===== config.mk =====
export PLATFORM = asap7
export DESIGN_NAME = associate_trainer
export DESIGN_NICKNAME = d
export VERILOG_FILES = /design/src/rtl/associate_pkg.sv /design/src/rtl/associate_patterns.sv /design/src/rtl/associate_trainer.sv
export SDC_FILE = /design/constraint.sdc
export NUM_CORES = 1
export LEC_CHECK = 0
export ABC_AREA = 1
export BUFFER_PORTS_ARGS = -buffer_cell BUFx2_ASAP7_75t_R
export CORE_MARGIN = 1
export CORE_UTILIZATION = 50
export CORNER = TC
export CTS_BUF_LIST = BUFx2_ASAP7_75t_R
export CTS_CLUSTER_DIAMETER = 5
export DETAILED_ROUTE_END_ITERATION = 8
export PLACE_DENSITY = 0.8
export SLEW_MARGIN = 10
export SYNTH_ARGS = -nofsm -noshare
export SYNTH_HDL_FRONTEND = slang
export SYNTH_HIERARCHICAL = 1
export SYNTH_MINIMUM_KEEP_SIZE = 0
export SYNTH_SLANG_ARGS = --single-unit

===== constraint.sdc =====
# times in ps, capacitances in fF
create_clock -name clk -period 820 [get_ports clk]
set_input_delay 123 -clock clk [delete_from_list [all_inputs] [get_ports clk]]
set_output_delay 123 -clock clk [all_outputs]
set_load 1 [all_outputs]

===== src/rtl/associate_pkg.sv =====
// Shared types and constants for the associate training sequencer.
package associate_pkg;

  typedef enum logic [2:0] {
    StIdle,
    StTFwd,
    StTRes,
    StTBwd,
    StTFbk,
    StCFwd,
    StCRes,
    StDone
  } state_e;

  localparam logic [15:0] DefHigh = 16'h00ff;
  localparam logic [15:0] DefLow  = 16'h0000;

  // Threshold activation: any non-negative result fires (selects HIGH).
  function automatic logic act_fires(input logic res_sign);
    return !res_sign;
  endfunction

endpackage


===== src/rtl/associate_patterns.sv =====
// Argument/target pattern store: one write port, one asynchronous read port, no reset.
module associate_patterns #(
  parameter int unsigned NPAT    = 4,
  parameter int unsigned AW      = 2,
  parameter int unsigned ARGBITS = 16,
  parameter int unsigned RESW    = 16
) (
  input  logic               i_clk,
  input  logic               i_we,
  input  logic [AW-1:0]      i_waddr,
  input  logic [ARGBITS-1:0] i_warg,
  input  logic [RESW-1:0]    i_wtgt,
  input  logic [AW-1:0]      i_raddr,
  output logic [ARGBITS-1:0] o_rarg,
  output logic [RESW-1:0]    o_rtgt
);

  logic [ARGBITS-1:0] r_arg [NPAT];
  logic [RESW-1:0]    r_tgt [NPAT];

  always_ff @(posedge i_clk) begin
    if (i_we && (32'(i_waddr) < NPAT)) begin
      r_arg[i_waddr] <= i_warg;
      r_tgt[i_waddr] <= i_wtgt;
    end
  end

  assign o_rarg = r_arg[i_raddr];
  assign o_rtgt = r_tgt[i_raddr];

endmodule


===== src/rtl/associate_trainer.sv =====
// Training sequencer for one associate unit: train epochs, then a learning-disabled
// check pass, until the check pass is error-free or the epoch limit is reached.
module associate_trainer
  import associate_pkg::*;
#(
  parameter int unsigned ARGW   = 8,
  parameter int unsigned ARGD   = 2,
  parameter int unsigned RESW   = 16,
  parameter int unsigned ERRW   = 16,
  parameter int unsigned FBKW   = 8,
  parameter int unsigned FBKD   = 2,
  parameter int unsigned NPAT   = 4,
  parameter int unsigned EPOCHS = 25,
  parameter logic [RESW-1:0] HIGH = RESW'(DefHigh),
  parameter logic [RESW-1:0] LOW  = RESW'(DefLow),
  localparam int unsigned AW = (NPAT > 1) ? $clog2(NPAT) : 1,
  localparam int unsigned EW = $clog2(EPOCHS + 1)
) (
  input  logic                 clk,
  input  logic                 rst_n,
  input  logic                 ld_valid,
  output logic                 ld_ready,
  input  logic [AW-1:0]        ld_addr,
  input  logic [ARGD*ARGW-1:0] ld_arg,
  input  logic [RESW-1:0]      ld_tgt,
  input  logic                 start,
  output logic                 busy,
  output logic                 done,
  output logic                 converged,
  output logic [EW-1:0]        epoch,
  output logic                 en,
  output logic                 arg_valid,
  input  logic                 arg_ready,
  output logic [ARGD*ARGW-1:0] arg_data,
  input  logic                 res_valid,
  output logic                 res_ready,
  input  logic [RESW-1:0]      res_data,
  output logic                 err_valid,
  input  logic                 err_ready,
  output logic [ERRW-1:0]      err_data,
  input  logic                 fbk_valid,
  output logic                 fbk_ready,
  input  logic [FBKD*FBKW-1:0] fbk_data
);

  localparam int unsigned MW = $clog2(NPAT + 1);
  localparam logic [AW-1:0] LastP    = AW'(NPAT - 1);
  localparam logic [EW-1:0] MaxEpoch = EW'(EPOCHS);

  state_e                r_state, w_state_d;
  logic [AW-1:0]         r_p, w_p_d;
  logic [EW-1:0]         r_epoch, w_epoch_d;
  logic [MW-1:0]         r_mis, w_mis_d, w_mis_inc;
  logic                  r_conv, w_conv_d;
  logic [ERRW-1:0]       r_err, w_err_d, w_err_calc;
  logic [RESW-1:0]       r_tgt_cur, w_tgt, w_act;
  logic [ARGD*ARGW-1:0]  r_arg_data, w_arg;
  logic                  w_last;

  logic r_ld_ready, r_busy, r_done, r_en, r_arg_valid, r_res_ready, r_err_valid, r_fbk_ready;
  logic w_ld_ready_d, w_busy_d, w_done_d, w_en_d;
  logic w_arg_valid_d, w_res_ready_d, w_err_valid_d, w_fbk_ready_d;

  // Feedback payload and result magnitude carry no information for this sequencer.
  logic w_unused;
  assign w_unused = ^{fbk_data, res_data[RESW-2:0]};

  // Read port follows the next pattern index so arg_data is ready with arg_valid.
  associate_patterns #(
    .NPAT    (NPAT),
    .AW      (AW),
    .ARGBITS (ARGD * ARGW),
    .RESW    (RESW)
  ) u_patterns (
    .i_clk   (clk),
    .i_we    (ld_valid & r_ld_ready),
    .i_waddr (ld_addr),
    .i_warg  (ld_arg),
    .i_wtgt  (ld_tgt),
    .i_raddr (w_p_d),
    .o_rarg  (w_arg),
    .o_rtgt  (w_tgt)
  );

  assign w_act      = act_fires(res_data[RESW-1]) ? HIGH : LOW;
  assign w_err_calc = ERRW'($signed(r_tgt_cur)) - ERRW'($signed(w_act));
  assign w_mis_inc  = r_mis + MW'(w_err_calc != '0);
  assign w_last     = (r_p == LastP);

  always_ff @(posedge clk or negedge rst_n) begin
    if (!rst_n) begin
      r_state <= StIdle;
      r_p     <= '0;
      r_epoch <= '0;
      r_mis   <= '0;
      r_conv  <= 1'b0;
      r_err   <= '0;
    end else begin
      r_state <= w_state_d;
      r_p     <= w_p_d;
      r_epoch <= w_epoch_d;
      r_mis   <= w_mis_d;
      r_conv  <= w_conv_d;
      r_err   <= w_err_d;
    end
  end

  always_comb begin
    w_state_d = r_state;
    w_p_d     = r_p;
    w_epoch_d = r_epoch;
    w_mis_d   = r_mis;
    w_conv_d  = r_conv;
    w_err_d   = r_err;
    unique case (r_state)
      StIdle: begin
        if (start) begin
          w_state_d = StTFwd;
          w_p_d     = '0;
          w_epoch_d = '0;
          w_mis_d   = '0;
          w_conv_d  = 1'b0;
        end
      end
      StTFwd: if (arg_ready) w_state_d = StTRes;
      StTRes: begin
        if (res_valid) begin
          w_err_d   = w_err_calc;
          w_state_d = StTBwd;
        end
      end
      StTBwd: if (err_ready) w_state_d = StTFbk;
      StTFbk: begin
        if (fbk_valid) begin
          if (w_last) begin
            w_p_d     = '0;
            w_epoch_d = r_epoch + 1'b1;
            w_state_d = StCFwd;
          end else begin
            w_p_d     = r_p + 1'b1;
            w_state_d = StTFwd;
          end
        end
      end
      StCFwd: if (arg_ready) w_state_d = StCRes;
      StCRes: begin
        if (res_valid) begin
          w_mis_d = w_mis_inc;
          if (!w_last) begin
            w_p_d     = r_p + 1'b1;
            w_state_d = StCFwd;
          end else if (w_mis_inc == '0) begin
            w_p_d     = '0;
            w_conv_d  = 1'b1;
            w_state_d = StDone;
          end else if (r_epoch == MaxEpoch) begin
            w_p_d     = '0;
            w_state_d = StDone;
          end else begin
            w_p_d     = '0;
            w_mis_d   = '0;
            w_state_d = StTFwd;
          end
        end
      end
      StDone:  w_state_d = StIdle;
      default: w_state_d = StIdle;
    endcase
  end

  // Outputs are decoded from the next state and registered.
  always_comb begin
    w_ld_ready_d  = (w_state_d == StIdle);
    w_busy_d      = (w_state_d != StIdle);
    w_done_d      = (w_state_d == StDone);
    w_en_d        = (w_state_d inside {StTFwd, StTRes, StTBwd, StTFbk});
    w_arg_valid_d = (w_state_d inside {StTFwd, StCFwd});
    w_res_ready_d = (w_state_d inside {StTRes, StCRes});
    w_err_valid_d = (w_state_d == StTBwd);
    w_fbk_ready_d = (w_state_d == StTFbk);
  end

  always_ff @(posedge clk or negedge rst_n) begin
    if (!rst_n) begin
      r_ld_ready  <= 1'b0;
      r_busy      <= 1'b0;
      r_done      <= 1'b0;
      r_en        <= 1'b0;
      r_arg_valid <= 1'b0;
      r_res_ready <= 1'b0;
      r_err_valid <= 1'b0;
      r_fbk_ready <= 1'b0;
      r_arg_data  <= '0;
      r_tgt_cur   <= '0;
    end else begin
      r_ld_ready  <= w_ld_ready_d;
      r_busy      <= w_busy_d;
      r_done      <= w_done_d;
      r_en        <= w_en_d;
      r_arg_valid <= w_arg_valid_d;
      r_res_ready <= w_res_ready_d;
      r_err_valid <= w_err_valid_d;
      r_fbk_ready <= w_fbk_ready_d;
      if (w_arg_valid_d) begin
        r_arg_data <= w_arg;
        r_tgt_cur  <= w_tgt;
      end
    end
  end

  assign ld_ready  = r_ld_ready;
  assign busy      = r_busy;
  assign done      = r_done;
  assign converged = r_conv;
  assign epoch     = r_epoch;
  assign en        = r_en;
  assign arg_valid = r_arg_valid;
  assign arg_data  = r_arg_data;
  assign res_ready = r_res_ready;
  assign err_valid = r_err_valid;
  assign err_data  = r_err;
  assign fbk_ready = r_fbk_ready;

endmodule


==> results of run 1 <==
## cell families after synthesis
kind of cell | count (synthesis)
other | 1
AOI/OAI and AO/OA | 358
and+or+nand+nor | 524
buffers and inverters | 364
DFF | 198
xor gates and xnor gates | 31
## registers in the layout (all words and copies together) (netlist names), 2 cells and up
register	count
r_state	3
r_p	2
arg_data	16
err_data	16
r_mis	3
r_tgt_cur	16
epoch	5
u_patterns/r_tgt	64
u_patterns/r_arg	64
## power groups by stage
stage                     Clock, uW  Sequential, uW  Combinational (uW)
after floorplan                   0             582                 821
after global placement            0             588                 901
after detailed placement          0             591                 913
after CTS                       139             577                 915
after global routing            147             585                 962
final                           137             577                 908
## synth_stat cells (2+ instances only)
cell	number	area share (%)
INVx2	4	0.13
NAND2x1	136	6.4
AOI21x1	16	1.0
XNOR2x2	5	0.43
DFFHQNx1	128	20
XOR2x2	25	2.2
OR2x2	2	0.094
AO32x1	2	0.13
AND3x1	8	0.38
OAI22x1	2	0.16
BUFx2	31	1.2
NAND3x1	106	9.2
BUFx12f	2	0.28
NOR3x1	7	0.60
BUFx4f	11	0.69
INVx1	271	6.4
AND4x1	2	0.11
AO21x1	24	1.1
AND2x2	12	0.57
BUFx3	34	1.6
DFFASRHQNx1	70	14
NOR2x1	230	11
NAND2x2	11	0.86
OAI21x1	307	19
OA21x2	5	0.27
OR3x1	6	0.28
BUFx6f	10	0.78
## path summary, 6_finish.rpt
path	start	endpoint	slack, ps	cells past startpoint
max reg2reg	r_tgt_cur[8]$_DFFE_PN0P_	r_tgt_cur[6]$_DFFE_PN0P_	226	17
max	res_data[15]	r_tgt_cur[6]$_DFFE_PN0P_	221	18
max in group asynchronous	rst_n	arg_data[13]$_DFFE_PN0P_	682	2
min in group asynchronous	rst_n	err_valid$_DFF_PN0_	70	2
min	ld_arg[5]	u_patterns/r_arg[3][5]$_DFFE_PP_	48	3
min reg2reg	converged$_DFFE_PN0P_	converged$_DFFE_PN0P_	56	1
## per-stage QoR
| stage | instances | hold slack, ps | util, % | setup slack (ps) | power, uW |
|---|---|---|---|---|---|
| 5_1_grt | 1733 | 37.2 | 53.0 | 198 | 1690 |
| 2_1_floorplan | 1545 | 54.8 | - | 272 | 1400 |
| 3_3_place_gp | 1701 | 58.8 | 52.2 | 136 | 1490 |
| 6_report | 1733 | 48.1 | 53.0 | 221 | 1620 |
| 4_1_cts | 1733 | 44.6 | 53.0 | 226 | 1630 |
| 3_5_place_dp | 1701 | 58.4 | 52.2 | 126 | 1500 |
## layer usage
| layer | GRT usage [%] | part of all wire [%] | routed length, um |
|---|---|---|---|
| M7 | 0 | 0 | 0 |
| M6 | 0 | 0 | 0 |
| M5 | 1.93 | 2.4 | 75 |
| M4 | 2.51 | 9.3 | 292 |
| M3 | 18.4 | 51 | 1600 |
| M2 | 19.3 | 37 | 1170 |
## critical path, stage by stage
cell,delay (ps)
BUFx2,54
XNOR2x2,55
NAND2x1,20
NOR2x1,19
NAND2x2,26
NAND2x2,19
NOR2x1,21
NOR3x1,17
NAND2x1,16
NOR2x1,13
AOI21x1,34
XOR2x2,40
NAND2x1,13
OAI21x1,12
AOI21x1,79
BUFx3,56
NAND3x1,19
NAND2x2,14
## cell usage in the layout (no fill, tap or decap), types with 2 or more instances in the layout
cell,netlist,layout
AND2x2,12,12
AND3x1,8,8
AND4x1,2,2
AO21x1,24,23
AOI21x1,16,16
BUFx2,31,105
BUFx3,34,10
BUFx6f,10,4
DFFASRHQNx1,70,70
DFFHQNx1,128,128
INVx1,271,270
INVx2,4,5
INVx3,0,7
INVx4,1,3
NAND2x1,136,136
NAND2x2,11,11
NAND3x1,106,106
NOR2x1,230,230
NOR3x1,7,7
OA21x2,5,5
OAI21x1,307,307
OAI22x1,2,2
OR2x2,2,2
OR3x1,6,6
TIEHIx1,1,70
XNOR2x2,5,5
XOR2x2,25,25
## area by class of cell
class	count	area share (%)
Multi-Input combinational cell	913	51.8
Sequential cell	198	32.7
Inverter	276	6.25
Timing Repair Buffer	102	4.04
Tap cell	142	2.12
Tie cell	70	1.57
Clock inverter	14	0.873
Clock buffer	18	0.672
==> impl_metrics.tcl, run 1 <==
set metrics [dict create \
    outcome "finished clean" \
    postCtsSetupBuffers 0 \
    maxSlewViolCount 0 \
    seqPwrFrac_pct 35.6 \
    gp_congestion 0.536 \
    wl_per_cell_um 1.81 \
    rsz0062_at_grt "false" \
    critPathCaptureType "flip-flop" \
    syn_inst 1476 \
    critPathKind "in -> reg" \
    critPathLaunchType "input port" \
    hold_viol 0 \
    p_sw_uw 777 \
    leakagePower_uw 0.133 \
    hp-class "in -> reg" \
    required_ps 887 \
    vias 11500 \
    track_usage_pct 8.69 \
    syn_avg_cell_area_sq_um 0.126 \
    fmax_mhz 1670 \
    synth_cell_type_count 36 \
    powerDensity_nw_per_um2 8300 \
    worst_slew_pin_slew_ps 256 \
    register_area_sq_um 63.9 \
    final.min_clock_period_ps 599 \
    start_util_pct 50.4 \
    grt_pass1_vias 11000 \
    postPlaceCellArea_sq_um 192 \
    ctsResizeCount 0 \
    cts-root-to-sink-buffers 2 \
    dieWidth_um 21.3 \
    die_h_um 21.3 \
    pwr-share-clk_pct 8.4 \
    cp_max_fo 21 \
    antenna_left 0 \
    ys.flop_type "DFFHQNx1" \
    clk_latency_ps 93 \
    setup_violations 0 \
    synth_comb_area_leader "simple AND/OR/NAND/NOR gates" \
    vdd_drop_max_v 0.00312 \
    gr-total-overflow 0 \
    synth-seq-cells 198 \
    viasPerCell 6.61 \
    synthSimpleGateAreaFrac_pct 29.6 \
    final_area_sq_um 195 \
    nNetsFinal 1652 \
    drive_above_1_share_pct 13.0 \
    maxCapViolCount 0 \
    syn_to_final_growth_pct 5.19 \
    relSlewSlack_pct 19.9 \
    core_sq_um 369 \
    power_frac_comb_pct 56.0 \
    drc_errors 0 \
    yosysWarningCount 33 \
    worstPathArrival_ps 666 \
    antennaDiodeCount 0 \
    synth-xor-area-share_pct 2.68 \
    cts_tree "done" \
    dp_hpwl_um 2170 \
    timing.final.crit_share_pct 73.0 \
    cts_buffers 17 \
    synth_compound_area_share_pct 22.2 \
    fp-row-count 71 \
    clk_pin_slew_ps 54 \
    switching_share_pct 47.9 \
    port_buffers 88 \
    fillers 1939 \
    cts_root_buf "BUFx2" \
    tns_ps 0 \
    wirelength_um 3140 \
    initialDrtViolationCount 145 \
    die_area_sq_um 453 \
    synth-async-reset-ratio_pct 35.4 \
    multi_input_area_sq_um 101 \
    p_int_uw 844 \
    clock_sinks 198 \
    grt_pass1_wl_um 5200 \
    seq_area_frac_synth_pct 34.4 \
    syn_area_sq_um 186 \
    synthAdderAreaFrac_pct 0 \
    fin_worst_skew_ps 10.2 \
    ioPinCount 120 \
    holdBufCountCts 0 \
    htreeDepth 4 \
    drt_pass1_iterations 4 \
    grt_start_max_net_pins 71 \
]
Power figures use the tool's default switching activity.
==> inputs of run 2 (changes only) <==
ABC_AREA = 0   (was 1)
PLACE_DENSITY = 0.84   (was 0.8)
clock period = 540 ps   (was 820 ps; I/O delays follow)
==> impl_metrics.tcl, run 2 <==
set metrics [dict create \
    r2r_slack_ps 60 \
    final_area_sq_um 161 \
    antenna_left 0 \
    setup_violations 0 \
    syn_avg_cell_area_sq_um 0.127 \
    initialDrtViolationCount 248 \
    tns_ps 0 \
    postCtsSetupBuffers 0 \
    worstPathArrival_ps 555 \
    layout_commonest_cell "INVx1" \
    synth-async-reset-ratio_pct 35.4 \
    postPlaceCellArea_sq_um 155 \
    hp-class "in -> async" \
    outcome "finished clean" \
    yosysMostFrequentCell "INVx1" \
    synth-xor-area-share_pct 1.65 \
    syn_to_final_growth_pct 8.78 \
    worst_slew_pin_slew_ps 221 \
    grt_start_max_net_pins 65 \
    fin_worst_skew_ps 11.4 \
    die_h_um 19.2 \
    synth_top_area_cell "DFFHQNx1" \
    gp_congestion 0.561 \
    synthAdderAreaFrac_pct 0 \
    gr-total-overflow 0 \
    maxCapViolCount 0 \
    syn_area_sq_um 148 \
    reg_top3 "u_patterns/r_arg: 64 flops, u_patterns/r_tgt: 64 flops" \
    vdd_drop_max_v 0.00518 \
    grt_pass1_vias 9019 \
    ioPinCount 120 \
    clk_latency_ps 95 \
    syn_inst 1165 \
    grt_pass1_wl_um 4420 \
    dp_hpwl_um 1870 \
    viasPerCell 7.20 \
    hold_viol 0 \
    cts_tree "done" \
    critPathKind "reg -> reg" \
    fp-row-count 63 \
    r2r_cells 9 \
    start_util_pct 50.8 \
    max_stage_delay_ps 84 \
    critPathSlowestCell "DFFASRHQNx1" \
    required_ps 615 \
    drc_errors 0 \
    crit_start "r_tgt_cur[0]$_DFFE_PN0P_" \
    clk_pin_slew_ps 56 \
    rsz0062_at_grt "false" \
    die_area_sq_um 369 \
    leakagePower_uw 0.120 \
    core_sq_um 292 \
    drive_above_1_share_pct 28.7 \
    ys.flop_type "DFFHQNx1" \
    port_buffers 88 \
    fmax_mhz 2080 \
    relSlewSlack_pct 31.0 \
    netlist_top_cells_count "INVx1 (182), DFFHQNx1 (128), AO21x1 (112)" \
    dieWidth_um 19.2 \
    seq_area_frac_synth_pct 43.1 \
    wl_m4_um 355 \
    synthSimpleGateAreaFrac_pct 22.6 \
    drt_pass1_iterations 4 \
    cts_root_buf "BUFx2" \
    wirelength_um 2800 \
    wl_m2_um 1000 \
    yosysWarningCount 33 \
    track_usage_pct 9.18 \
    cts_buffers 17 \
    antennaDiodeCount 0 \
    synth_compound_area_share_pct 21.4 \
    wl_m3_um 1410 \
    timing.final.crit_share_pct 88.9 \
    nNetsFinal 1376 \
    crit_top_cell "AO21x2" \
    critPathLaunchType "flip-flop" \
    cts-root-to-sink-buffers 2 \
    vias 10400 \
    final_cell_mix "INVx1 (182), BUFx2 (138), DFFHQNx1 (128), AO21x1 (112), OA21x2 (104)" \
    final.min_clock_period_ps 480 \
    crit_chain "OR4x1 > OR3x1 > XNOR2x1 > AND5x1 > NAND3x1 > AO21x2 > OAI21x1 > BUFx6f > AO21x2" \
    powerDensity_nw_per_um2 13900 \
    synth_top_area_share_pct 25.2 \
    htreeDepth 4 \
    synth_comb_area_leader "simple AND/OR/NAND/NOR gates" \
    critPathCaptureType "flip-flop" \
    synth-seq-cells 198 \
    synth_cell_type_count 40 \
    clock_sinks 198 \
    maxSlewViolCount 0 \
    wl_per_cell_um 1.95 \
    reg2reg_from "r_tgt_cur[0]$_DFFE_PN0P_" \
    cp_max_fo 25 \
    synth_area_leaders "DFFHQNx1 (25%), DFFASRHQNx1 (18%), OA21x2 (7.2%)" \
    rr_endpoint "arg_data[5]$_DFFE_PN0P_" \
]
-- run 2: area by class of cell --
class                   instances  area (sq um)
repair buffers                140          10.7
fillers                      1536           131
clock buffers                  18          1.31
flip-flops and latches        198          63.9
well taps                     126          3.67
tie cells                      70          3.06
clock inverters                13          2.93
inverters                     184          8.09
multi-input cells             691          67.7
-- run 2: metal layers --
layer,GRT usage [%],up-vias,part of all wire [%]
M1,-,4090,-
M2,21.3,5557,36
M3,18.8,662,50
M4,2.69,52,13
M5,1.98,2,1.3
M6,0,0,0.071
M7,0,-,0
-- run 2: per-stage QoR --
| stage | cells | power (uW) | hold slack [ps] | worst slack [ps] | utilization [%] |
|---|---|---|---|---|---|
| 2_1_floorplan | 1234 | 1920 | 54.7 | 122 | - |
| 3_3_place_gp | 1377 | 2020 | 56.6 | 78.8 | 53.0 |
| 3_5_place_dp | 1377 | 2040 | 57.0 | 76.1 | 53.0 |
| 4_1_cts | 1413 | 2250 | 1.37 | 64.4 | 54.6 |
| 5_1_grt | 1440 | 2330 | 0.838 | 46.1 | 55.2 |
| 6_report | 1440 | 2250 | 6.96 | 60.1 | 55.2 |
-- run 2: cells by family (layout without fill, tap and decap cells) --
| kind of cell | after synthesis | in the layout |
|---|---|---|
| AOI/OAI and AO/OA | 313 | 313 |
| xor gates and xnor gates | 15 | 15 |
| buffers and inverters | 275 | 355 |
| DFF | 198 | 198 |
| other | 1 | 70 |
| and+or+nand+nor | 363 | 363 |
-- run 2: worst max-delay path by stage --
stage / end / slack, ps / depth (start not counted)
global placement: arg_data[5]$_DFFE_PN0P_ / 79 / 10
finish: arg_data[5]$_DFFE_PN0P_ / 60 / 9
CTS: arg_data[9]$_DFFE_PN0P_ / 64 / 9
floorplan: r_tgt_cur[4]$_DFFE_PN0P_ / 122 / 14
global route: arg_data[9]$_DFFE_PN0P_ / 46 / 9
detailed placement: r_tgt_cur[15]$_DFFE_PN0P_ / 76 / 10
-- run 2: what timing repair did --
item,4_1_cts,5_1_grt
endpoints found under the hold margin,30,27
hold buffers,5,27
gates resized for setup,0,0
endpoints found under the setup margin,0,0
-- run 2: report_power, final --
part	internal, uW	switching (uW)	total (uW)	leakage, uW
Clock	54.4	170	225	0.00334
Combinational	590	556	1150	0.0760
Sequential	763	115	879	0.0407
Total	1410	842	2250	0.120
-- run 2: worst max-delay path: cells and delay by family, from the launching register on --
kind / cells / cell delay (ps)
and+or+nand+nor: 4 / 188
AOI/OAI and AO/OA: 3 / 114
DFF: 1 / 84
buffers and inverters: 1 / 45
xor gates and xnor gates: 1 / 24
